File: src/rtl/pwm_fade_ctrl.sv
// Duty-cycle ramp / breathe sequencer driving the dvsr and duty inputs of a pwm_enhanced core.
// Define PWM_FADE_CYCLE_CNT_EN to add the cycle_cnt output (completed breathe cycles).
module pwm_fade_ctrl #(
    parameter int R  = 8,
    parameter int DW = 32
) (
    input  logic          clk,
    input  logic          rst,
    input  logic [DW-1:0] cfg_dvsr,
    input  logic [R:0]    duty_start,
    input  logic [R:0]    duty_end,
    input  logic [R:0]    step,
    input  logic [15:0]   hold_periods,
    input  logic          mode,
    input  logic          start,
    input  logic          stop,
    output logic [DW-1:0] dvsr,
    output logic [R:0]    duty,
    output logic          busy,
    output logic          done,
    output logic          period_tick
`ifdef PWM_FADE_CYCLE_CNT_EN
    ,
    output logic [15:0]   cycle_cnt
`endif
);

    typedef enum logic {IDLE, RUN} state_t;

    localparam logic [R:0] MAXD = {1'b1, {R{1'b0}}};

    state_t        state_q, state_d;
    logic [DW-1:0] dvsr_q, dvsr_d;
    logic [R:0]    duty_q, duty_d;
    logic [DW-1:0] q_q, q_d;
    logic [R-1:0]  p_q, p_d;
    logic [15:0]   hold_cnt_q, hold_cnt_d;
    logic          tick_q, tick_d;
    logic          done_q, done_d;
    logic [R:0]    lvl_start_q, lvl_start_d;
    logic [R:0]    lvl_end_q, lvl_end_d;
    logic [R:0]    step_q, step_d;
    logic [15:0]   hold_q, hold_d;
    logic          mode_q, mode_d;
    logic          tgt_end_q, tgt_end_d;
    logic [R:0]    tgt;
    logic [R:0]    nxt_duty;
`ifdef PWM_FADE_CYCLE_CNT_EN
    logic [15:0]   cyc_q, cyc_d;
`endif

    function automatic logic [R:0] clamp_lvl(input logic [R:0] x);
        return (x > MAXD) ? MAXD : x;
    endfunction

    // One step toward tgt, computed one bit wider so neither direction can wrap.
    function automatic logic [R:0] step_toward(input logic [R:0] cur, input logic [R:0] tg,
                                               input logic [R:0] stp);
        logic [R+1:0] c, t, s, n;
        c = {1'b0, cur};
        t = {1'b0, tg};
        s = {1'b0, stp};
        if (t > c) begin
            n = c + s;
            if (n > t) n = t;
        end else if (t < c) begin
            n = (c >= t + s) ? c - s : t;
        end else begin
            n = c;
        end
        return n[R:0];
    endfunction

    assign tgt      = tgt_end_q ? lvl_end_q : lvl_start_q;
    assign nxt_duty = step_toward(duty_q, tgt, step_q);

    always_comb begin
        state_d     = state_q;
        dvsr_d      = dvsr_q;
        duty_d      = duty_q;
        q_d         = q_q;
        p_d         = p_q;
        hold_cnt_d  = hold_cnt_q;
        done_d      = 1'b0;
        lvl_start_d = lvl_start_q;
        lvl_end_d   = lvl_end_q;
        step_d      = step_q;
        hold_d      = hold_q;
        mode_d      = mode_q;
        tgt_end_d   = tgt_end_q;
`ifdef PWM_FADE_CYCLE_CNT_EN
        cyc_d       = cyc_q;
`endif
        case (state_q)
            IDLE: begin
                if (start && !stop) begin
                    state_d     = RUN;
                    dvsr_d      = cfg_dvsr;
                    duty_d      = clamp_lvl(duty_start);
                    lvl_start_d = clamp_lvl(duty_start);
                    lvl_end_d   = clamp_lvl(duty_end);
                    step_d      = (step == '0) ? {{R{1'b0}}, 1'b1} : step;
                    hold_d      = (hold_periods == 16'd0) ? 16'd1 : hold_periods;
                    mode_d      = mode;
                    tgt_end_d   = 1'b1;
                    q_d         = '0;
                    p_d         = '0;
                    hold_cnt_d  = '0;
`ifdef PWM_FADE_CYCLE_CNT_EN
                    cyc_d       = '0;
`endif
                end
            end
            default: begin
                if (stop) begin
                    state_d = IDLE;
                    q_d     = '0;
                    p_d     = '0;
                end else begin
                    if (q_q == dvsr_q) begin
                        q_d = '0;
                        p_d = p_q + 1'b1;
                    end else begin
                        q_d = q_q + 1'b1;
                    end
                    if (tick_q) begin
                        // hold_cnt counts completed periods; expiry on the last one of the hold.
                        if (hold_cnt_q == hold_q - 16'd1) begin
                            hold_cnt_d = '0;
                            duty_d     = nxt_duty;
                            if (nxt_duty == tgt) begin
                                if (mode_q) begin
                                    tgt_end_d = !tgt_end_q;
`ifdef PWM_FADE_CYCLE_CNT_EN
                                    if (!tgt_end_q && cyc_q != 16'hFFFF) cyc_d = cyc_q + 16'd1;
`endif
                                end else begin
                                    state_d = IDLE;
                                    done_d  = 1'b1;
                                    q_d     = '0;
                                    p_d     = '0;
                                end
                            end
                        end else begin
                            hold_cnt_d = hold_cnt_q + 16'd1;
                        end
                    end
                end
            end
        endcase
        // Registered tick: decoded from next-state counters so it lines up with q==dvsr, p==max.
        tick_d = (state_d == RUN) && (q_d == dvsr_d) && (&p_d);
    end

    always_ff @(posedge clk) begin
        if (rst) begin
            state_q     <= IDLE;
            dvsr_q      <= '0;
            duty_q      <= '0;
            q_q         <= '0;
            p_q         <= '0;
            hold_cnt_q  <= '0;
            tick_q      <= 1'b0;
            done_q      <= 1'b0;
            lvl_start_q <= '0;
            lvl_end_q   <= '0;
            step_q      <= '0;
            hold_q      <= '0;
            mode_q      <= 1'b0;
            tgt_end_q   <= 1'b0;
`ifdef PWM_FADE_CYCLE_CNT_EN
            cyc_q       <= '0;
`endif
        end else begin
            state_q     <= state_d;
            dvsr_q      <= dvsr_d;
            duty_q      <= duty_d;
            q_q         <= q_d;
            p_q         <= p_d;
            hold_cnt_q  <= hold_cnt_d;
            tick_q      <= tick_d;
            done_q      <= done_d;
            lvl_start_q <= lvl_start_d;
            lvl_end_q   <= lvl_end_d;
            step_q      <= step_d;
            hold_q      <= hold_d;
            mode_q      <= mode_d;
            tgt_end_q   <= tgt_end_d;
`ifdef PWM_FADE_CYCLE_CNT_EN
            cyc_q       <= cyc_d;
`endif
        end
    end

    assign dvsr        = dvsr_q;
    assign duty        = duty_q;
    assign busy        = (state_q == RUN);
    assign done        = done_q;
    assign period_tick = tick_q;
`ifdef PWM_FADE_CYCLE_CNT_EN
    assign cycle_cnt   = cyc_q;
`endif

endmodule

File: config.mk
export PLATFORM = ihp-sg13g2
export DESIGN_NAME = pwm_fade_ctrl
export DESIGN_NICKNAME = d
export VERILOG_FILES = /design/src/rtl/pwm_fade_ctrl.sv
export SDC_FILE = /design/constraint.sdc
export NUM_CORES = 1
export LEC_CHECK = 0
export ABC_AREA = 1
export BUFFER_PORTS_ARGS = -buffer_cell sg13g2_buf_4
export CAP_MARGIN = 20
export CORE_ASPECT_RATIO = 0.7
export CORE_MARGIN = 35
export CORE_UTILIZATION = 30
export DETAILED_ROUTE_END_ITERATION = 12
export MAX_ROUTING_LAYER = Metal4
export SYNTH_ARGS = -nofsm -noshare
export SYNTH_HDL_FRONTEND = slang
export SYNTH_SLANG_ARGS = --single-unit
File: constraint.sdc
create_clock -name clk -period 3.4 [get_ports clk]
set_input_delay 0.68 -clock clk [delete_from_list [all_inputs] [get_ports clk]]
set_output_delay 0.68 -clock clk [all_outputs]
set_load 0.01 [all_outputs]
File: ihp-sg13g2_excerpts/config.mk
# Excerpt of ihp-sg13g2/config.mk
# The design's config.mk overrides what is set with ?=.
export DONT_USE_CELLS += \
sg13g2_lgcp_1 \
sg13g2_sighold \
sg13g2_slgcp_1 \
sg13g2_dfrbp_2
export IO_PLACER_V ?= Metal2
export IO_PLACER_H ?= Metal3
export CORE_MARGIN ?= 17.5
export PLACE_DENSITY ?= 0.65
export MIN_ROUTING_LAYER    ?= Metal2
export MAX_ROUTING_LAYER    ?= Metal5
File: ihp-sg13g2_excerpts/tech.lef
# Excerpt of ihp-sg13g2/lef/sg13g2_tech.lef
LAYER Metal2
  TYPE ROUTING ;
  DIRECTION VERTICAL ;
  PITCH 0.48 ;
  WIDTH 0.20 ;
END Metal2
LAYER Metal3
  TYPE ROUTING ;
  DIRECTION HORIZONTAL ;
  PITCH 0.42 ;
  WIDTH 0.20 ;
END Metal3
LAYER Metal4
  TYPE ROUTING ;
  DIRECTION VERTICAL ;
  PITCH 0.48 ;
  WIDTH 0.20 ;
END Metal4
LAYER Metal5
  TYPE ROUTING ;
  DIRECTION HORIZONTAL ;
  PITCH 0.42 ;
  WIDTH 0.20 ;
END Metal5
# Excerpt of ihp-sg13g2/lef/sg13g2_stdcell.lef
SITE CoreSite
  CLASS CORE ;
  SIZE 0.48 BY 3.78 ;
END CoreSite
File: ihp-sg13g2_excerpts/setRC.tcl
# Excerpt of ihp-sg13g2/setRC.tcl
# Resistance in kohm and capacitance in pF, per um of wire. Final timing uses extracted values instead.
set_layer_rc -layer Metal2 -resistance 2.53519E-03 -capacitance 1.69121E-04
set_layer_rc -layer Metal3 -resistance 1.54329E-03 -capacitance 1.82832E-04
set_layer_rc -layer Metal4 -resistance 6.31424E-04 -capacitance 1.66454E-04
set_layer_rc -layer Metal5 -resistance 6.84051E-04 -capacitance 8.57431E-05
set_wire_rc -signal -resistance 2.07259E-03 -capacitance 1.73072E-04
set_wire_rc -clock -resistance 2.48603E-03 -capacitance 1.44812E-04
File: ihp-sg13g2_excerpts/cells.lib
/* Excerpt of the cell library that the flow read, with its values unchanged. It holds, for a
   selection of cell families, the type with the most instances after synthesis of the first run. It
   also covers part of the worst setup path after layout of the first run. Delay tables are given
   for some arcs of that path, cut to the rows and columns near its slews and loads. Further tables
   are examples, with their first few index points only. Other cells, attributes and tables are
   omitted. */
/* ihp-sg13g2/lib/sg13g2_stdcell_typ_1p20V_25C.lib */
library (sg13g2_stdcell_typ_1p20V_25C) {
  delay_model : table_lookup;
  capacitive_load_unit (1,pf);
  leakage_power_unit : "1pW";
  time_unit : "1ns";
  voltage_unit : "1V";
  nom_temperature : 25;
  nom_voltage : 1.2;
  operating_conditions (sg13g2_stdcell_typ_1p20V_25C) {
    process : 1;
    temperature : 25;
    voltage : 1.2;
  }
  power_lut_template (POWER_7x7ds1) {
    variable_1 : input_transition_time;
    variable_2 : total_output_net_capacitance;
  }
  lu_table_template (TIMING_DELAY_7x7ds1) {
    variable_1 : input_net_transition;
    variable_2 : total_output_net_capacitance;
  }
  power_lut_template (passive_POWER_7x1ds1) {
    variable_1 : input_transition_time;
  }
  cell (sg13g2_a21oi_1) {
    area : 9.072;
    cell_leakage_power : 114.477;
    pin (Y) {
      direction : "output";
      function : "!((A1*A2)+B1)";
    }
    pin (A1) {
      direction : "input";
      capacitance : 0.00301392;
    }
    pin (A2) {
      direction : "input";
      capacitance : 0.00304949;
    }
    pin (B1) {
      direction : "input";
      capacitance : 0.00287829;
    }
  }
  cell (sg13g2_buf_16) {
    area : 45.36;
    pin (X) {
      direction : "output";
      function : "A";
      timing () {
        related_pin : "A";
        timing_sense : positive_unate;
        timing_type : combinational;
        cell_fall (TIMING_DELAY_7x7ds1) {
          index_1 ("0.0186, 0.0966, 0.174");
          index_2 ("0.001, 0.3744");
          values ( \
            "0.0631229, 0.12956", \
            "0.100157, 0.167888", \
            "0.124746, 0.194519" \
          );
        }
      }
    }
    pin (A) {
      direction : "input";
      capacitance : 0.0170499;
    }
  }
  cell (sg13g2_dfrbpq_1) {
    area : 48.9888;
    cell_leakage_power : 510.516;
    pin (Q) {
      direction : "output";
      function : "IQ";
    }
    pin (CLK) {
      direction : "input";
      capacitance : 0.00276968;
      internal_power () {
        rise_power (passive_POWER_7x1ds1) {
          index_1 ("0.0186, 0.0966");
          values ( \
            "0.0110468, 0.0106605" \
          );
        }
      }
    }
    pin (D) {
      direction : "input";
      capacitance : 0.00141962;
    }
    pin (RESET_B) {
      direction : "input";
      capacitance : 0.00508666;
    }
    ff (IQ,IQN) {
      clear : "RESET_B'";
      clocked_on : "CLK";
      next_state : "D";
    }
  }
  cell (sg13g2_dfrbpq_2) {
    area : 50.8032;
    pin (Q) {
      direction : "output";
      function : "IQ";
      timing () {
        related_pin : "CLK";
        timing_sense : non_unate;
        timing_type : rising_edge;
        cell_rise (TIMING_DELAY_7x7ds1) {
          index_1 ("0.0186, 0.0966");
          index_2 ("0.001, 0.0468");
          values ( \
            "0.167479, 0.239245", \
            "0.205028, 0.276785" \
          );
        }
      }
    }
    pin (CLK) {
      direction : "input";
      capacitance : 0.00277906;
    }
    pin (D) {
      direction : "input";
      capacitance : 0.00142328;
    }
    pin (RESET_B) {
      direction : "input";
      capacitance : 0.00513072;
    }
    ff (IQ,IQN) {
      clear : "RESET_B'";
      clocked_on : "CLK";
      next_state : "D";
    }
  }
  cell (sg13g2_inv_1) {
    area : 5.4432;
    cell_leakage_power : 63.0032;
    pin (Y) {
      direction : "output";
      function : "!(A)";
    }
    pin (A) {
      direction : "input";
      capacitance : 0.00286745;
    }
  }
  cell (sg13g2_nand2_1) {
    area : 7.2576;
    cell_leakage_power : 81.2456;
    pin (Y) {
      direction : "output";
      function : "!(A*B)";
      internal_power () {
        related_pin : "B";
        rise_power (POWER_7x7ds1) {
          index_1 ("0.0186, 0.0966, 0.174");
          index_2 ("0.001, 0.0234, 0.039");
          values ( \
            "0.00191815, 0.00206323, 0.00203896", \
            "0.00176814, 0.00192937, 0.00193448", \
            "0.00188254, 0.00186873, 0.00190522" \
          );
        }
      }
    }
    pin (A) {
      direction : "input";
      capacitance : 0.00288593;
    }
    pin (B) {
      direction : "input";
      capacitance : 0.00297812;
    }
  }
  cell (sg13g2_nand3_1) {
    area : 9.072;
    pin (Y) {
      direction : "output";
      function : "!(A*B*C)";
      timing () {
        related_pin : "A";
        timing_sense : negative_unate;
        timing_type : combinational;
        cell_rise (TIMING_DELAY_7x7ds1) {
          index_1 ("0.0186, 0.0966, 0.174");
          index_2 ("0.001, 0.0234, 0.039");
          values ( \
            "0.0256186, 0.0893872, 0.132626", \
            "0.0492942, 0.132368, 0.176997", \
            "0.0610425, 0.166523, 0.216295" \
          );
        }
      }
    }
    pin (A) {
      direction : "input";
      capacitance : 0.00287977;
    }
    pin (B) {
      direction : "input";
      capacitance : 0.00300949;
    }
    pin (C) {
      direction : "input";
      capacitance : 0.00297917;
    }
  }
  cell (sg13g2_nor2_1) {
    area : 7.2576;
    cell_leakage_power : 82.9235;
    pin (Y) {
      direction : "output";
      function : "!(A+B)";
    }
    pin (A) {
      direction : "input";
      capacitance : 0.00304068;
    }
    pin (B) {
      direction : "input";
      capacitance : 0.00291906;
    }
  }
  cell (sg13g2_nor2_2) {
    area : 10.8864;
    pin (Y) {
      direction : "output";
      function : "!(A+B)";
      timing () {
        related_pin : "A";
        timing_sense : negative_unate;
        timing_type : combinational;
        cell_rise (TIMING_DELAY_7x7ds1) {
          index_1 ("0.0186, 0.0966");
          index_2 ("0.001, 0.0234");
          values ( \
            "0.0393946, 0.106203", \
            "0.0627281, 0.136898" \
          );
        }
      }
    }
    pin (A) {
      direction : "input";
      capacitance : 0.00580332;
    }
    pin (B) {
      direction : "input";
      capacitance : 0.00560432;
    }
  }
  cell (sg13g2_o21ai_1) {
    area : 9.072;
    pin (Y) {
      direction : "output";
      function : "!((A1+A2)*B1)";
      timing () {
        related_pin : "A2";
        timing_sense : negative_unate;
        timing_type : combinational;
        cell_fall (TIMING_DELAY_7x7ds1) {
          index_1 ("0.0186, 0.0966, 0.174");
          index_2 ("0.001, 0.0234, 0.039");
          values ( \
            "0.0393224, 0.133673, 0.19786", \
            "0.0625656, 0.168741, 0.233757", \
            "0.0752713, 0.197652, 0.26575" \
          );
        }
      }
    }
    pin (A1) {
      direction : "input";
      capacitance : 0.00337155;
    }
    pin (A2) {
      direction : "input";
      capacitance : 0.0033406;
    }
    pin (B1) {
      direction : "input";
      capacitance : 0.00320963;
    }
  }
}
### Word level (Yosys, flattened, before mapping)

Index checks and enable logic that the tools add are counted.
W data, S select, Z words.

* muxes and demuxes: 52
* $mul: 0
* eq/ne operators: 9
* $lt $le $gt $ge: 6
* bitwise gates (word level): 4
* shifts and indexed selects: 0
* add/subtract/negate cells: 7
* div/mod/pow operators: 0
* reduce and logical (&&, ||, !) cells: 14

Operators by type and width (number)
* $mux W32: 10
* $mux W9: 13
* $mux W16: 6
* $eq A32 B32 Y1: 2
* $mux W8: 8
* $add A32 B1 Y32 const B: 1
* $add A9 B9 Y10: 2
* $gt A9 B9 Y1 const B: 2
* $add A16 B1 Y16 const B: 1
* $eq A16 B16 Y1: 1
* $logic_not A16 Y1: 1
* $sub A16 B1 Y16 const B: 1
* $mux W1: 15
* $ge A9 B10 Y1: 1
* $gt A10 B9 Y1: 1
* $eq A9 B9 Y1: 1
* $gt A9 B9 Y1: 1
* $logic_not A9 Y1: 1
* $lt A9 B9 Y1: 1
* $sub A9 B9 Y9: 1
* $add A8 B1 Y8 const B: 1
* $ne A2 B1 Y1 const B: 4
* $reduce_and A8 Y1: 1
* $reduce_and A6 Y1: 1
* other kinds (9): 15

* latch bits: 0
* input bits: 80
* bits in read-only memories: 0
* output and inout port bits: 44
* memories: 0
* register bits after elaboration: 145
* memory bits (writable): 0
* word-level logic and storage cells: 106

### Depth between registers and ports, before layout

Gate-level depths: netlist of the first run.

* depth after elaboration: 15
* depth in mapped cells: 43
* depth with buffers taken out: 39

### Least setup slack after synthesis of the first run

Ideal clock, no wire load.

* path kind: reg2reg
* from: register q_q[0]
* to: register tick_q (netlist: period_tick)
* path buffers: 0
* clock period less this slack: 2982 ps
* data required time: 3279 ps
* path slack: 418 ps
* arrival: 2861 ps
* setup time: 121 ps
* cell stages (with the launch flop): 33
* cell sequence: dfrbpq_1 nand2_2 inv_4 nand2_2 nor2_2 nand2_2 nor4_2 nand2_2 nor2b_2 nand2_2 nor2_2 nand2_2 nor3_2 nand3_1 nor2b_2 nand2_2 nor2b_2 nand3_1 nor2b_2 nand2_2 nor2b_2 nand3_1 nor3_2 nand2_2 xnor2_1 nand4_1 nand3_1 nand2_1 nor2_2 nand2_2 nor2b_2 nand2_2 nor2_2

* longest elaborated chain between the ends: 11
* elaborated cells between the ends (all ways): 21
* classes of those cells: add/sub: 1; eq/ne: 2; mux: 15; reduce/logical: 3

RTL lines
* start: declaration: line 35 `logic [DW-1:0] q_q, q_d;`
* start signal: assignment: line 178 `q_q <= q_d;`
* $add A32 B1 Y32 or $eq A32 B32 Y1 (tied branches): line 124, 120
* $mux W32: line 120 `if (q_q == dvsr_q) begin`
* $mux W32: line 132 `if (mode_q) begin`
* $mux W32: line 131 `if (nxt_duty == tgt) begin`
* $mux W32: line 128 `if (hold_cnt_q == hold_q - 16'd1) begin`
* $mux W32: line 126 `if (tick_q) begin`
* $mux W32: line 115 `if (stop) begin`
* $mux W32: line 94 `case (state_q)`
* $eq A32 B32 Y1: line 152 `tick_d = (state_d == RUN) && (q_d == dvsr_d) && (&p_d);`
* $logic_and A1 B1 Y1: line 152
* $logic_and A1 B1 Y1 *: line 152
* end signal: assignment: line 181 `tick_q <= tick_d;`
* end: declaration: line 38 `logic tick_q, tick_d;`

Mark *: on every way between the ends. The rest lies on a longest branch, timed or not.
A chain may end at the register's enable or synchronous reset.

### Worst setup path in the final report of the first run

* from: register tgt_end_q
* to: register tick_q (netlist: period_tick)

* longest elaborated chain between the ends: 15
* elaborated cells between the ends (all ways): 30
* classes of those cells: add/sub: 1; order compare: 4; eq/ne: 2; mux: 20; reduce/logical: 3

RTL lines
* start: declaration: line 45 `logic tgt_end_q, tgt_end_d;`
* start signal: assignment: line 188 `tgt_end_q <= tgt_end_d;`
* $mux W9 *: line 74 `assign tgt = tgt_end_q ? lvl_end_q : lvl_start_q;`
* $add A9 B9 Y10: line 67 `n = (c >= t + s) ? c - s : t;`
* $ge A9 B10 Y1: line 67
* $mux W9: line 67
* $mux W9: line 66 `end else if (t < c) begin`
* $mux W9: line 63 `if (t > c) begin`
* $eq A9 B9 Y1 *: line 131
* $mux W32: line 131
* $mux W32: line 128
* $mux W32: line 126
* $mux W32: line 115
* $mux W32: line 94
* $eq A32 B32 Y1: line 152
* $logic_and A1 B1 Y1: line 152
* $logic_and A1 B1 Y1 *: line 152

Marks and branches as above.

### Use of the excerpt's cells after synthesis of the first run

Cells by type
* nand2_1: number 294, total area 2133.7 µm²
* nor2_1: number 178, total area 1291.9 µm²
* inv_1: number 161, total area 876.4 µm²
* dfrbpq_1: number 145, total area 7103.4 µm²
* a21oi_1: number 126, total area 1143.1 µm²
* nand3_1: number 98, total area 889.1 µm²
* o21ai_1: number 86, total area 780.2 µm²
* nor2_2: number 6, total area 65.3 µm²
* types not in the excerpt (27): number 400, total area 4660.4 µm²
* total: number 1494, total area 18943.4 µm²

### Worst setup path after layout of the first run, arc by arc

Extracted parasitics: loads include the wires, and delays are computed at the effective capacitance, not at the whole load.

* path kind: reg2reg
* clock arrival at the launching flip-flop: 0.2901 ns

Arc by arc
* dfrbpq_2: arc CLK to Q, transitions rise to rise, wire delay to the input 0.0000 ns, input slew 0.0238 ns, output load 0.0306 pF, arc delay 0.2162 ns, output arrival 0.5063 ns
* buf_8: arc A to X, transitions rise to rise, wire delay to the input 0.0003 ns, input slew 0.0730 ns, output load 0.0244 pF, arc delay 0.0914 ns, output arrival 0.5980 ns
* inv_8: arc A to Y, transitions rise to fall, wire delay to the input 0.0002 ns, input slew 0.0275 ns, output load 0.0191 pF, arc delay 0.0234 ns, output arrival 0.6217 ns
* nand2_2: arc A to Y, transitions fall to rise, wire delay to the input 0.0002 ns, input slew 0.0149 ns, output load 0.0112 pF, arc delay 0.0340 ns, output arrival 0.6558 ns
* nand2_2: arc A to Y, transitions rise to fall, wire delay to the input 0.0001 ns, input slew 0.0405 ns, output load 0.0233 pF, arc delay 0.0854 ns, output arrival 0.7413 ns
* nor2_2: arc A to Y, transitions fall to rise, wire delay to the input 0.0002 ns, input slew 0.0821 ns, output load 0.0066 pF, arc delay 0.0766 ns, output arrival 0.8182 ns
* o21ai_1: arc A2 to Y, transitions rise to fall, wire delay to the input 0.0001 ns, input slew 0.0495 ns, output load 0.0161 pF, arc delay 0.1151 ns, output arrival 0.9334 ns
* nand2_2: arc B to Y, transitions fall to rise, wire delay to the input 0.0004 ns, input slew 0.1097 ns, output load 0.0101 pF, arc delay 0.0684 ns, output arrival 1.0021 ns
* nand2_2: arc A to Y, transitions rise to fall, wire delay to the input 0.0001 ns, input slew 0.0491 ns, output load 0.0065 pF, arc delay 0.0489 ns, output arrival 1.0512 ns
* nand2_2: arc A to Y, transitions fall to rise, wire delay to the input 0.0001 ns, input slew 0.0363 ns, output load 0.0075 pF, arc delay 0.0348 ns, output arrival 1.0861 ns
* nand3_1: arc A to Y, transitions rise to fall, wire delay to the input 0.0000 ns, input slew 0.0416 ns, output load 0.0073 pF, arc delay 0.0904 ns, output arrival 1.1766 ns
* nand3_1: arc A to Y, transitions fall to rise, wire delay to the input 0.0000 ns, input slew 0.0836 ns, output load 0.0118 pF, arc delay 0.0837 ns, output arrival 1.2603 ns
* [... 15 more ...]
* buf_8: arc A to X, transitions fall to fall, wire delay to the input 0.0002 ns, input slew 0.1329 ns, output load 0.0346 pF, arc delay 0.1238 ns, output arrival 2.8610 ns
* buf_16: arc A to X, transitions fall to fall, wire delay to the input 0.0007 ns, input slew 0.0317 ns, output load 0.0583 pF, arc delay 0.0793 ns, output arrival 2.9410 ns
* buf_2: arc A to X, transitions fall to fall, wire delay to the input 0.0013 ns, input slew 0.0266 ns, output load 0.0159 pF, arc delay 0.0848 ns, output arrival 3.0270 ns
* nand3_1: arc A to Y, transitions fall to rise, wire delay to the input 0.0001 ns, input slew 0.0364 ns, output load 0.0085 pF, arc delay 0.0539 ns, output arrival 3.0811 ns
* nand2_1: arc A to Y, transitions rise to fall, wire delay to the input 0.0001 ns, input slew 0.0698 ns, output load 0.0041 pF, arc delay 0.0599 ns, output arrival 3.1411 ns
* nand2_1: arc A to Y, transitions fall to rise, wire delay to the input 0.0000 ns, input slew 0.0437 ns, output load 0.0125 pF, arc delay 0.0659 ns, output arrival 3.2071 ns
* nand2_1: arc B to Y, transitions rise to fall, wire delay to the input 0.0002 ns, input slew 0.0788 ns, output load 0.0037 pF, arc delay 0.0665 ns, output arrival 3.2738 ns
* nor2_1: arc B to Y, transitions fall to rise, wire delay to the input 0.0000 ns, input slew 0.0478 ns, output load 0.0050 pF, arc delay 0.0687 ns, output arrival 3.3426 ns
* nand2_1: arc B to Y, transitions rise to fall, wire delay to the input 0.0000 ns, input slew 0.0628 ns, output load 0.0040 pF, arc delay 0.0623 ns, output arrival 3.4049 ns
* nor2_1: arc B to Y, transitions fall to rise, wire delay to the input 0.0000 ns, input slew 0.0454 ns, output load 0.0035 pF, arc delay 0.0583 ns, output arrival 3.4632 ns
* nand3_1: arc B to Y, transitions rise to fall, wire delay to the input 0.0000 ns, input slew 0.0509 ns, output load 0.0063 pF, arc delay 0.0969 ns, output arrival 3.5602 ns
* nor2_2: arc A to Y, transitions fall to rise, wire delay to the input 0.0000 ns, input slew 0.0770 ns, output load 0.0027 pF, arc delay 0.0624 ns, output arrival 3.6226 ns

* arrival: 3.6227 ns
* data required time: 3.5681 ns
* path slack: -0.0546 ns

==> flow_metrics.env, run 1 <==
export IMPL_syn_avg_cell_area_um2=12.7
export IMPL_tightestPinTransition_ns=0.392
export IMPL_critPathArrivalTime_ns=3.62
export IMPL_max_stage_delay_ns=0.22
export IMPL_grt_overflow=0
export IMPL_crit_buf_inv=8
export IMPL_ant_nets=0
export IMPL_layout_drive_gt1_share=0.148
export IMPL_drv_slew=0
export IMPL_die_w_um=370
export IMPL_crit_family="simple AND/OR/NAND/NOR gates"
export IMPL_hold_class="reg2reg"
export IMPL_crit_path_start_kind="flop"
export IMPL_rr_startpoint="tgt_end_q"
export IMPL_antenna_cells=0
export IMPL_muxShareOfSynthArea=0
export IMPL_synth_simple_area_share=0.329
export IMPL_skew_ns=0.00713
export IMPL_synth_cell_type_count=35
export IMPL_dpl_instance_area_um2=22800
export IMPL_wl_per_cell_um=25.2
export IMPL_clk_pin_slew_worst_paths_ns=0.02
export IMPL_num_rows=54
export IMPL_max_cap_violations=0
export IMPL_final_nets=2067
export IMPL_avgViaCountPerCell=5.42
export IMPL_crit_path_max_fanout=7
export IMPL_yosysWarningCount=1
export IMPL_design_area_um2=25600
export IMPL_hold_buffers=0
export IMPL_ios=124
export IMPL_rsz0062_at_grt="true"
export IMPL_portBuffers=123
export IMPL_netlist_instances=1494
export IMPL_whs_ns=0.293
export IMPL_p_leak_nw=2370
export IMPL_p_per_area_nw_per_um2=244
export IMPL_synth_commonest_cells="nand2_1, nor2_1, inv_1"
export IMPL_synth_top_cell_by_area="dfrbpq_1"
export IMPL_via_count=10800
export IMPL_synth_most_common_cell="nand2_1"
export IMPL_clock_fmax_mhz=289
export IMPL_ir_worst_vdd_uv=4970
export IMPL_ys_ff_latch=145
export IMPL_endpoint_kind="flop"
export IMPL_drc=0
export IMPL_syn_to_final_growth_pct=34.9
export IMPL_grt_pass1_wl_mm=75.9
export IMPL_synth_area_leaders="dfrbpq_1, nand2_1, xnor2_1"
export IMPL_core_area_um2=61200
export IMPL_taps=0
export IMPL_synth_area_um2=18900
export IMPL_initial_core_util=0.309
export IMPL_yosysSeqAreaShare=0.375
export IMPL_htree_levels=5
export IMPL_antenna_found_initial=0
export IMPL_synth_main_ff_cell="dfrbpq_1"
export IMPL_cts_root_buf="buf_16"
export IMPL_drt_iter0_drc=470
export IMPL_outcome="complete, but fails checks"
export IMPL_period_share=1.02
export IMPL_grt_usage=0.0863
export IMPL_startpoint="tgt_end_q"
export IMPL_routed_wirelength_mm=50.4
export IMPL_hpwl_mm=41.4
export IMPL_synth_top_area_share=0.375
export IMPL_synth_compound_area_share=0.123
export IMPL_slew_headroom=0.844
export IMPL_hold_start="lvl_start_q[7]"
export IMPL_timing_final_ws_setup_ns=-0.0546
export IMPL_place_gp_congestion=0.595
export IMPL_violations="fanout limit, setup timing"
export IMPL_cts_sinks=145
export IMPL_min_period_ns=3.45
export IMPL_yosys_area_share_xor_xnor=0.0843
export IMPL_synth_comb_area_leader="simple AND/OR/NAND/NOR gates"
export IMPL_cp_required_ns=3.57
export IMPL_setup_viol=1
export IMPL_slowest_stage="dfrbpq_2"
export IMPL_cts_inserted_buffers=49
export IMPL_grt_max_degree=17
export IMPL_die_height_um=280
export IMPL_path_class="reg2reg"
export IMPL_cpMostUsedCell="nand3_1"
export IMPL_insertion_delay_ns=0.29
export IMPL_drv_fanout=1
export IMPL_grt_pass1_vias=11300
export IMPL_firstDrtPassIters=5
export IMPL_cts_buffer_depth=3
export IMPL_die_area_um2=104000
export IMPL_cts_tree="done"
export IMPL_finalHoldViolCount=0
==> per-layer routing <==
metal	GRT usage	wire length [um]
Metal2	0.150	26900
Metal3	0.104	22100
Metal4	0.000611	1320
Metal5	-	0
==> power by group <==
| group | internal [W] | switching (W) |
|---|---|---|
| Combinational | 0.000389 | 0.000530 |
| Clock | 0.00210 | 0.000778 |
| Sequential | 0.00239 | 0.0000410 |
==> worst register-to-register path: cells and delay by family (launching register included) <==
kind | cells | stage delay, ns
compound gates | 2 | 0.26
xor+xnor | 1 | 0.15
buf+inv | 8 | 0.69
flops | 1 | 0.22
simple gates | 27 | 2.02
==> placed cells by master, fill, tap and decap left out, drive strengths merged <==
master and n:
nor4 13, nand4 23, a21oi 129, inv 180
nor2 184, dfrbpq 145, nand2 321, nand3b 12
xor2 13, or3 1, nor2b 20, nand3 98
nor3 37, and2 5, and3 2, buf 419
o21ai 86, xnor2 97, nand2b 39, a221oi 7
a22oi 20, a21o 4, tiehi 145
==> through the flow <==
stage               cells   util  TNS [ns]  setup slack [ns]  power, W
floorplan            1638      -         0             0.418   0.00297
global placement     1913  0.372   -0.0645           -0.0645   0.00329
detailed placement   1913  0.372   -0.0790           -0.0790   0.00329
CTS                  1987  0.411         0           0.00208   0.00622
global route         2000  0.417    -0.382            -0.321   0.00645
finish               2000  0.417   -0.0546           -0.0546   0.00623
==> sequential cells by signal, summed over array words and instances (netlist names) <==
signal,cells
step_q,9
lvl_start_q,9
p_q,8
hold_cnt_q,16
q_q,32
done,1
busy,1
dvsr,32
duty,9
mode_q,1
hold_q,16
lvl_end_q,9
period_tick,1
tgt_end_q,1
==> kinds of logic (layout without fill, tap and decap cells) <==
logic type | after synthesis | in the layout
xor+xnor | 110 | 110
simple gates | 755 | 755
buf+inv | 237 | 599
compound gates | 246 | 246
other cells | 1 | 145
flops | 145 | 145
==> repair_timing <==
item | 4_1_cts | 5_1_grt
setup endpoints to repair | 1 | 31
setup buffers | 10 | 18
pin swaps | 8 | 25
gates resized for setup | 9 | 53
==> final cells by class <==
cell class                 count  area (um2)
fill                        3874       35700
multi-input combinational   1111       10300
sequential                   145        7110
timing repair buffer         370        3820
clock buffer                  49        2220
tie                          145        1050
inverter                     165         925
clock inverter                15        81.6
==> worst paths after layout <==
check / to / slack, ns / cells past startpoint
worst min-delay path: lvl_start_q[7] / 0.29 / 2
worst min register to register: lvl_start_q[7] / 0.29 / 2
worst max register to register: period_tick / -0.05 / 38
worst max-delay path: period_tick / -0.05 / 38
(Power assumes the default switching activity.)
==> inputs of run 2 (changes only) <==
BUFFER_PORTS_ARGS = -buffer_cell sg13g2_buf_2   (was -buffer_cell sg13g2_buf_4)
==> flow_metrics.env, run 2 (synthesis gave the netlist of run 1 again) <==
export IMPL_max_cap_violations=0
export IMPL_fin_util=0.407
export IMPL_ant_nets=0
export IMPL_hpwl_mm=41.7
export IMPL_wl_per_cell_um=25.6
export IMPL_max_stage_delay_ns=0.24
export IMPL_crit_path_start_kind="flop"
export IMPL_outcome="complete, but fails checks"
export IMPL_grt_max_degree=17
export IMPL_slowest_stage="dfrbpq_2"
export IMPL_combPwrFrac=0.150
export IMPL_drt_iter0_drc=521
export IMPL_core_area_um2=61200
export IMPL_cts_sinks=145
export IMPL_cp_required_ns=3.58
export IMPL_drv_fanout=1
export IMPL_antenna_found_initial=0
export IMPL_tightestPinTransition_ns=0.323
export IMPL_taps=0
export IMPL_portBuffers=123
export IMPL_p_int_w=0.00487
export IMPL_timing_final_ws_setup_ns=-0.133
export IMPL_final_nets=2067
export IMPL_netSwitchingFraction=0.218
export IMPL_p_per_area_nw_per_um2=250
export IMPL_period_share=1.04
export IMPL_routed_wirelength_mm=51.2
export IMPL_metal3_length_mm=22.3
export IMPL_finalHoldViolCount=0
export IMPL_clock_fmax_mhz=283
export IMPL_p_leak_nw=2400
export IMPL_htree_levels=5
export IMPL_switching_power_w=0.00136
export IMPL_syn_to_final_growth_pct=31.4
export IMPL_slew_headroom=0.871
export IMPL_clockPowerShare=0.460
export IMPL_clk_pin_slew_worst_paths_ns=0.02
export IMPL_grt_pass1_wl_mm=76.3
export IMPL_num_rows=54
export IMPL_min_period_ns=3.53
export IMPL_rsz0062_at_grt="true"
export IMPL_violations="fanout limit, setup timing"
export IMPL_die_area_um2=104000
export IMPL_ios=124
export IMPL_cts_inserted_buffers=49
export IMPL_hold_class="reg2reg"
export IMPL_wl_metal4_mm=1.92
export IMPL_cts_tree="done"
export IMPL_antenna_cells=0
export IMPL_drt_metal2_wl_mm=27.0
export IMPL_grt_usage=0.0871
export IMPL_critPathArrivalTime_ns=3.72
export IMPL_top_layer="Metal4"
export IMPL_pre_cts_ws_ns=-0.272
export IMPL_insertion_delay_ns=0.30
export IMPL_pwr_share_seq=0.390
export IMPL_die_w_um=370
export IMPL_grt_overflow=0
export IMPL_firstDrtPassIters=4
export IMPL_endpoint_kind="flop"
export IMPL_tns_ns=-0.133
export IMPL_layout_drive_gt1_share=0.151
export IMPL_initial_core_util=0.309
export IMPL_grt_pass1_vias=11200
export IMPL_skew_ns=0.0168
export IMPL_via_count=11100
export IMPL_final_common_cell="nand2_1"
export IMPL_avgViaCountPerCell=5.54
export IMPL_path_class="reg2reg"
export IMPL_cpMostUsedCell="nand2_1"
export IMPL_ir_worst_vdd_uv=5270
export IMPL_setup_viol=1
export IMPL_cts_root_buf="buf_16"
export IMPL_crit_path_max_fanout=8
export IMPL_drv_slew=0
export IMPL_die_height_um=280
export IMPL_final_cell_mix="nand2_1, buf_1, inv_1, nor2_1, tiehi"
export IMPL_cts_buffer_depth=3
export IMPL_drc=0
export IMPL_place_gp_congestion=0.592
## run 2: cell count changes in the layout (fill, tap and decap cells not counted)
cell | previous run | this run
a21oi_1 | 122 | 121
a21oi_2 | 7 | 8
buf_1 | 221 | 216
buf_2 | 14 | 141
buf_4 | 126 | 5
buf_8 | 7 | 6
dfrbpq_1 | 141 | 142
dfrbpq_2 | 4 | 3
nand2_1 | 272 | 271
nand2_2 | 49 | 50
nor2_1 | 167 | 168
nor2_2 | 17 | 16
## run 2: what timing repair did
action / CTS / global route
setup endpoints to repair: 1 / 18
pin swaps: 16 / 22
setup buffers: 28 / 22
gates resized for setup: 31 / 35
hold buffers: 0 / 0
## run 2: path summary, 6_finish.rpt
path	from	end	slack, ns	depth (start not counted)
max	tgt_end_q	period_tick	-0.13	37
min	lvl_start_q[7]	lvl_start_q[7]	0.29	2
max reg2reg	tgt_end_q	period_tick	-0.13	37
min reg2reg	lvl_start_q[7]	lvl_start_q[7]	0.29	2
## run 2: cell type report
cell class	instances	area [um2]
fillers	3931	36300
multi-input cells	1111	10400
flip-flops and latches	145	7110
repair buffers	370	3150
clock buffers	49	2220
tie cells	145	1050
inverters	165	925
clock inverters	15	81.6
## run 2: metal layers
layer   up-vias  track usage
Metal3      324        0.103
Metal2     4952        0.152
Metal4        0      0.00106
Metal1     5805            -
Metal5        -            -
## run 2: power groups by stage
stage | clock [W] | sequential [W] | combinational, W
final | 0.00287 | 0.00243 | 0.000936
after global routing | 0.00299 | 0.00244 | 0.00103
after CTS | 0.00290 | 0.00243 | 0.000892
after detailed placement | 0 | 0.00245 | 0.000826
after global placement | 0 | 0.00245 | 0.000813
after floorplan | 0 | 0.00243 | 0.000534
## run 2: critical path: cells and delay by family (launching register included)
family                    cells  cell delay [ns]
AOI/OAI and AO/OA             2             0.26
buffers and inverters        10             0.86
and+or+nand+nor              24             1.95
xor gates and xnor gates      1             0.12
DFF                           1             0.24
## run 2: stage by stage
| stage | hold WS (ns) | cells | power, W | instance area [um2] |
|---|---|---|---|---|
| 2_1_floorplan | 0.267 | 1638 | 0.00297 | 20000 |
| 3_3_place_gp | 0.284 | 1889 | 0.00326 | 22000 |
| 3_5_place_dp | 0.294 | 1889 | 0.00327 | 22000 |
| 4_1_cts | 0.299 | 1981 | 0.00622 | 24600 |
| 5_1_grt | 0.302 | 2000 | 0.00646 | 24900 |
| 6_report | 0.293 | 2000 | 0.00623 | 24900 |
==> inputs of run 3 (changes only) <==
ABC_AREA = default   (was 1)
==> flow_metrics.env, run 3 <==
export IMPL_outcome="complete, but fails checks"
export IMPL_violations="fanout limit, setup timing"
export IMPL_place_gp_congestion=0.652
export IMPL_synth_simple_area_share=0.286
export IMPL_layout_drive_gt1_share=0.129
export IMPL_hold_end="hold_q[8]"
export IMPL_synth_top_cell_by_area="dfrbpq_1"
export IMPL_core_area_um2=73000
export IMPL_hpwl_mm=52.5
export IMPL_die_area_um2=119000
export IMPL_critPathArrivalTime_ns=3.82
export IMPL_die_height_um=299
export IMPL_synth_comb_area_leader="simple AND/OR/NAND/NOR gates"
export IMPL_netSwitchingFraction=0.228
export IMPL_fin_total_pwr_w=0.00642
export IMPL_wl_per_cell_um=28.7
export IMPL_p_leak_nw=2930
export IMPL_routed_wirelength_mm=63.9
export IMPL_timing_final_ws_setup_ns=-0.269
export IMPL_drc=0
export IMPL_grt_pass1_vias=13500
export IMPL_final_cell_mix="buf_1, nand2_1, nor2_1, buf_2, a21oi_1"
export IMPL_crit_path_start_kind="flop"
export IMPL_yosysWarningCount=1
export IMPL_synth_compound_area_share=0.183
export IMPL_tightestPinTransition_ns=0.503
export IMPL_firstDrtPassIters=5
export IMPL_synth_cell_type_count=36
export IMPL_switching_power_w=0.00146
export IMPL_min_period_ns=3.67
export IMPL_syn_avg_cell_area_um2=13.1
export IMPL_die_w_um=398
export IMPL_cp_required_ns=3.55
export IMPL_hold_buffers=0
export IMPL_cts_root_buf="buf_16"
export IMPL_drv_fanout=1
export IMPL_p_int_w=0.00496
export IMPL_rsz0062_at_grt="true"
export IMPL_endpoint_kind="flop"
export IMPL_syn_to_final_growth_pct=26.3
export IMPL_grt_pass1_wl_mm=94.5
export IMPL_period_share=1.08
export IMPL_synth_top_area_share=0.315
export IMPL_antenna_found_initial=0
export IMPL_via_count=13500
export IMPL_final_nets=2294
export IMPL_grt_max_degree=17
export IMPL_reg2reg_setup_slack_ns=-0.27
export IMPL_num_rows=59
export IMPL_skew_ns=0.0102
export IMPL_cts_buffer_depth=3
export IMPL_portBuffers=123
export IMPL_insertion_delay_ns=0.29
export IMPL_pwr_share_seq=0.375
export IMPL_ant_nets=0
export IMPL_yosysSeqAreaShare=0.315
export IMPL_whs_ns=0.311
export IMPL_drt_iter0_drc=936
export IMPL_taps=0
export IMPL_synth_commonest_cells="nand2_1, nor2_1, a21oi_1"
export IMPL_synth_main_ff_cell="dfrbpq_1"
export IMPL_path_class="reg2reg"
export IMPL_setup_viol=2
export IMPL_clock_fmax_mhz=273
export IMPL_reg2regPathDepth=26
export IMPL_clk_pin_slew_worst_paths_ns=0.02
export IMPL_antenna_cells=0
export IMPL_synth_area_leaders="dfrbpq_1, nand2_1, a21oi_1"
export IMPL_grt_usage=0.0934
export IMPL_muxShareOfSynthArea=0.0395
export IMPL_final_common_cell="buf_1"
export IMPL_yosys_area_share_xor_xnor=0.0722
export IMPL_hold_path_depth=2
export IMPL_combPwrFrac=0.177
export IMPL_drv_slew=0
export IMPL_cts_sinks=145
export IMPL_clockPowerShare=0.448
export IMPL_avgViaCountPerCell=6.05
export IMPL_cts_inserted_buffers=49
export IMPL_finalHoldViolCount=0
export IMPL_ir_worst_vdd_uv=4290
export IMPL_r2r_end="period_tick"
export IMPL_netlist_instances=1717
export IMPL_htree_levels=5
export IMPL_max_cap_violations=0
export IMPL_hold_start="hold_q[8]"
export IMPL_slew_headroom=0.799
export IMPL_synth_most_common_cell="nand2_1"
export IMPL_initial_core_util=0.309
export IMPL_p_per_area_nw_per_um2=226
export IMPL_synth_area_um2=22500
export IMPL_ios=124
export IMPL_grt_overflow=0
export IMPL_hold_class="reg2reg"
export IMPL_rr_startpoint="tgt_end_q"
export IMPL_cts_tree="done"
export IMPL_crit_path_max_fanout=7
export IMPL_ys_ff_latch=145
==> run 3: changes by cell type after synthesis, sizes merged, moves of 28 or more <==
cell / delta
xor2: +43
xnor2: -41
a221oi: +44
nor2b: +33
a21oi: +33
inv: -106
buf: +136
nand2: -121
and2: +44
a21o: +37
or2: +28
nand3: -39
mux2: +49
==> run 3: repair_timing <==
item / in CTS / in global routing
setup buffers: 14 / 37
setup endpoints to repair: 12 / 33
gates cloned: 0 / 0
resized for setup: 18 / 58
pin swaps: 21 / 34
==> run 3: layout make-up <==
class,instances,area (um2)
repair buffers,510,4470
clock buffers,49,2220
clock inverters,15,81.6
tie cells,145,1050
fillers,4709,44500
multi-input cells,1304,13200
flip-flops and latches,145,7110
inverters,59,321
==> run 3: layer usage <==
layer / wire, um / track usage / share of wire
Metal5: 0 / - / 0
Metal3: 30000 / 0.118 / 0.47
Metal2: 31000 / 0.155 / 0.48
Metal4: 2950 / 0.00186 / 0.046
==> run 3: critical path, stage by stage, from the launching register on <==
cell and delay (ns):
dfrbpq_2 0.20, buf_8 0.08, mux2_1 0.18, buf_8 0.09, a21o_1 0.10, a221oi_1 0.23
nor4_1 0.10, a221oi_1 0.20, a21o_1 0.17, a221oi_1 0.09, buf_2 0.13, buf_1 0.08
buf_1 0.07, or3_1 0.16, and4_1 0.10, a22oi_1 0.08, and4_1 0.20, and4_2 0.22
a21oi_2 0.11, buf_1 0.10, buf_1 0.09, o21ai_1 0.07, nand3_1 0.12, a21oi_1 0.12
nand4_1 0.16, buf_2 0.12, nor4_2 0.13
==> run 3: cell families (layout without fill, tap and decap cells) <==
kind of cell,after synthesis,after routing
and+or+nand+nor,744,744
muxes,49,49
DFF,145,145
xor gates and xnor gates,112,112
AOI/OAI and AO/OA,399,399
buffers and inverters,267,633
other,1,145
==> run 3: metrics by stage <==
| stage | setup TNS [ns] | area (um2) | cells | util | setup slack [ns] |
|---|---|---|---|---|---|
| 4_1_cts | -0.108 | 27800 | 2195 | 0.381 | -0.108 |
| 2_1_floorplan | 0 | 23600 | 1861 | - | 0.100 |
| 3_3_place_gp | -0.350 | 25400 | 2117 | 0.347 | -0.218 |
| 3_5_place_dp | -0.956 | 25400 | 2117 | 0.347 | -0.306 |
| 6_report | -0.273 | 28500 | 2227 | 0.390 | -0.269 |
| 5_1_grt | -2.27 | 28500 | 2227 | 0.390 | -0.433 |
==> run 3: worst max-delay path by stage <==
stage              start     endpoint  slack (ns)  depth (start not counted)
2_1_floorplan    duty[0]  period_tick        0.10                         27
4_1_cts        tgt_end_q  period_tick       -0.11                         26
3_3_place_gp   tgt_end_q  period_tick       -0.22                         22
5_1_grt        tgt_end_q  period_tick       -0.43                         26
6_report       tgt_end_q  period_tick       -0.27                         26
3_5_place_dp   tgt_end_q  period_tick       -0.31                         23
==> run 3: power by group through the flow <==
stage                     combinational, W  sequential [W]  clock (W)
final                              0.00114         0.00241    0.00288
after detailed placement           0.00104         0.00242          0
after global routing               0.00124         0.00241    0.00300
after CTS                          0.00107         0.00241    0.00292
after floorplan                   0.000703         0.00241          0
after global placement             0.00103         0.00242          0
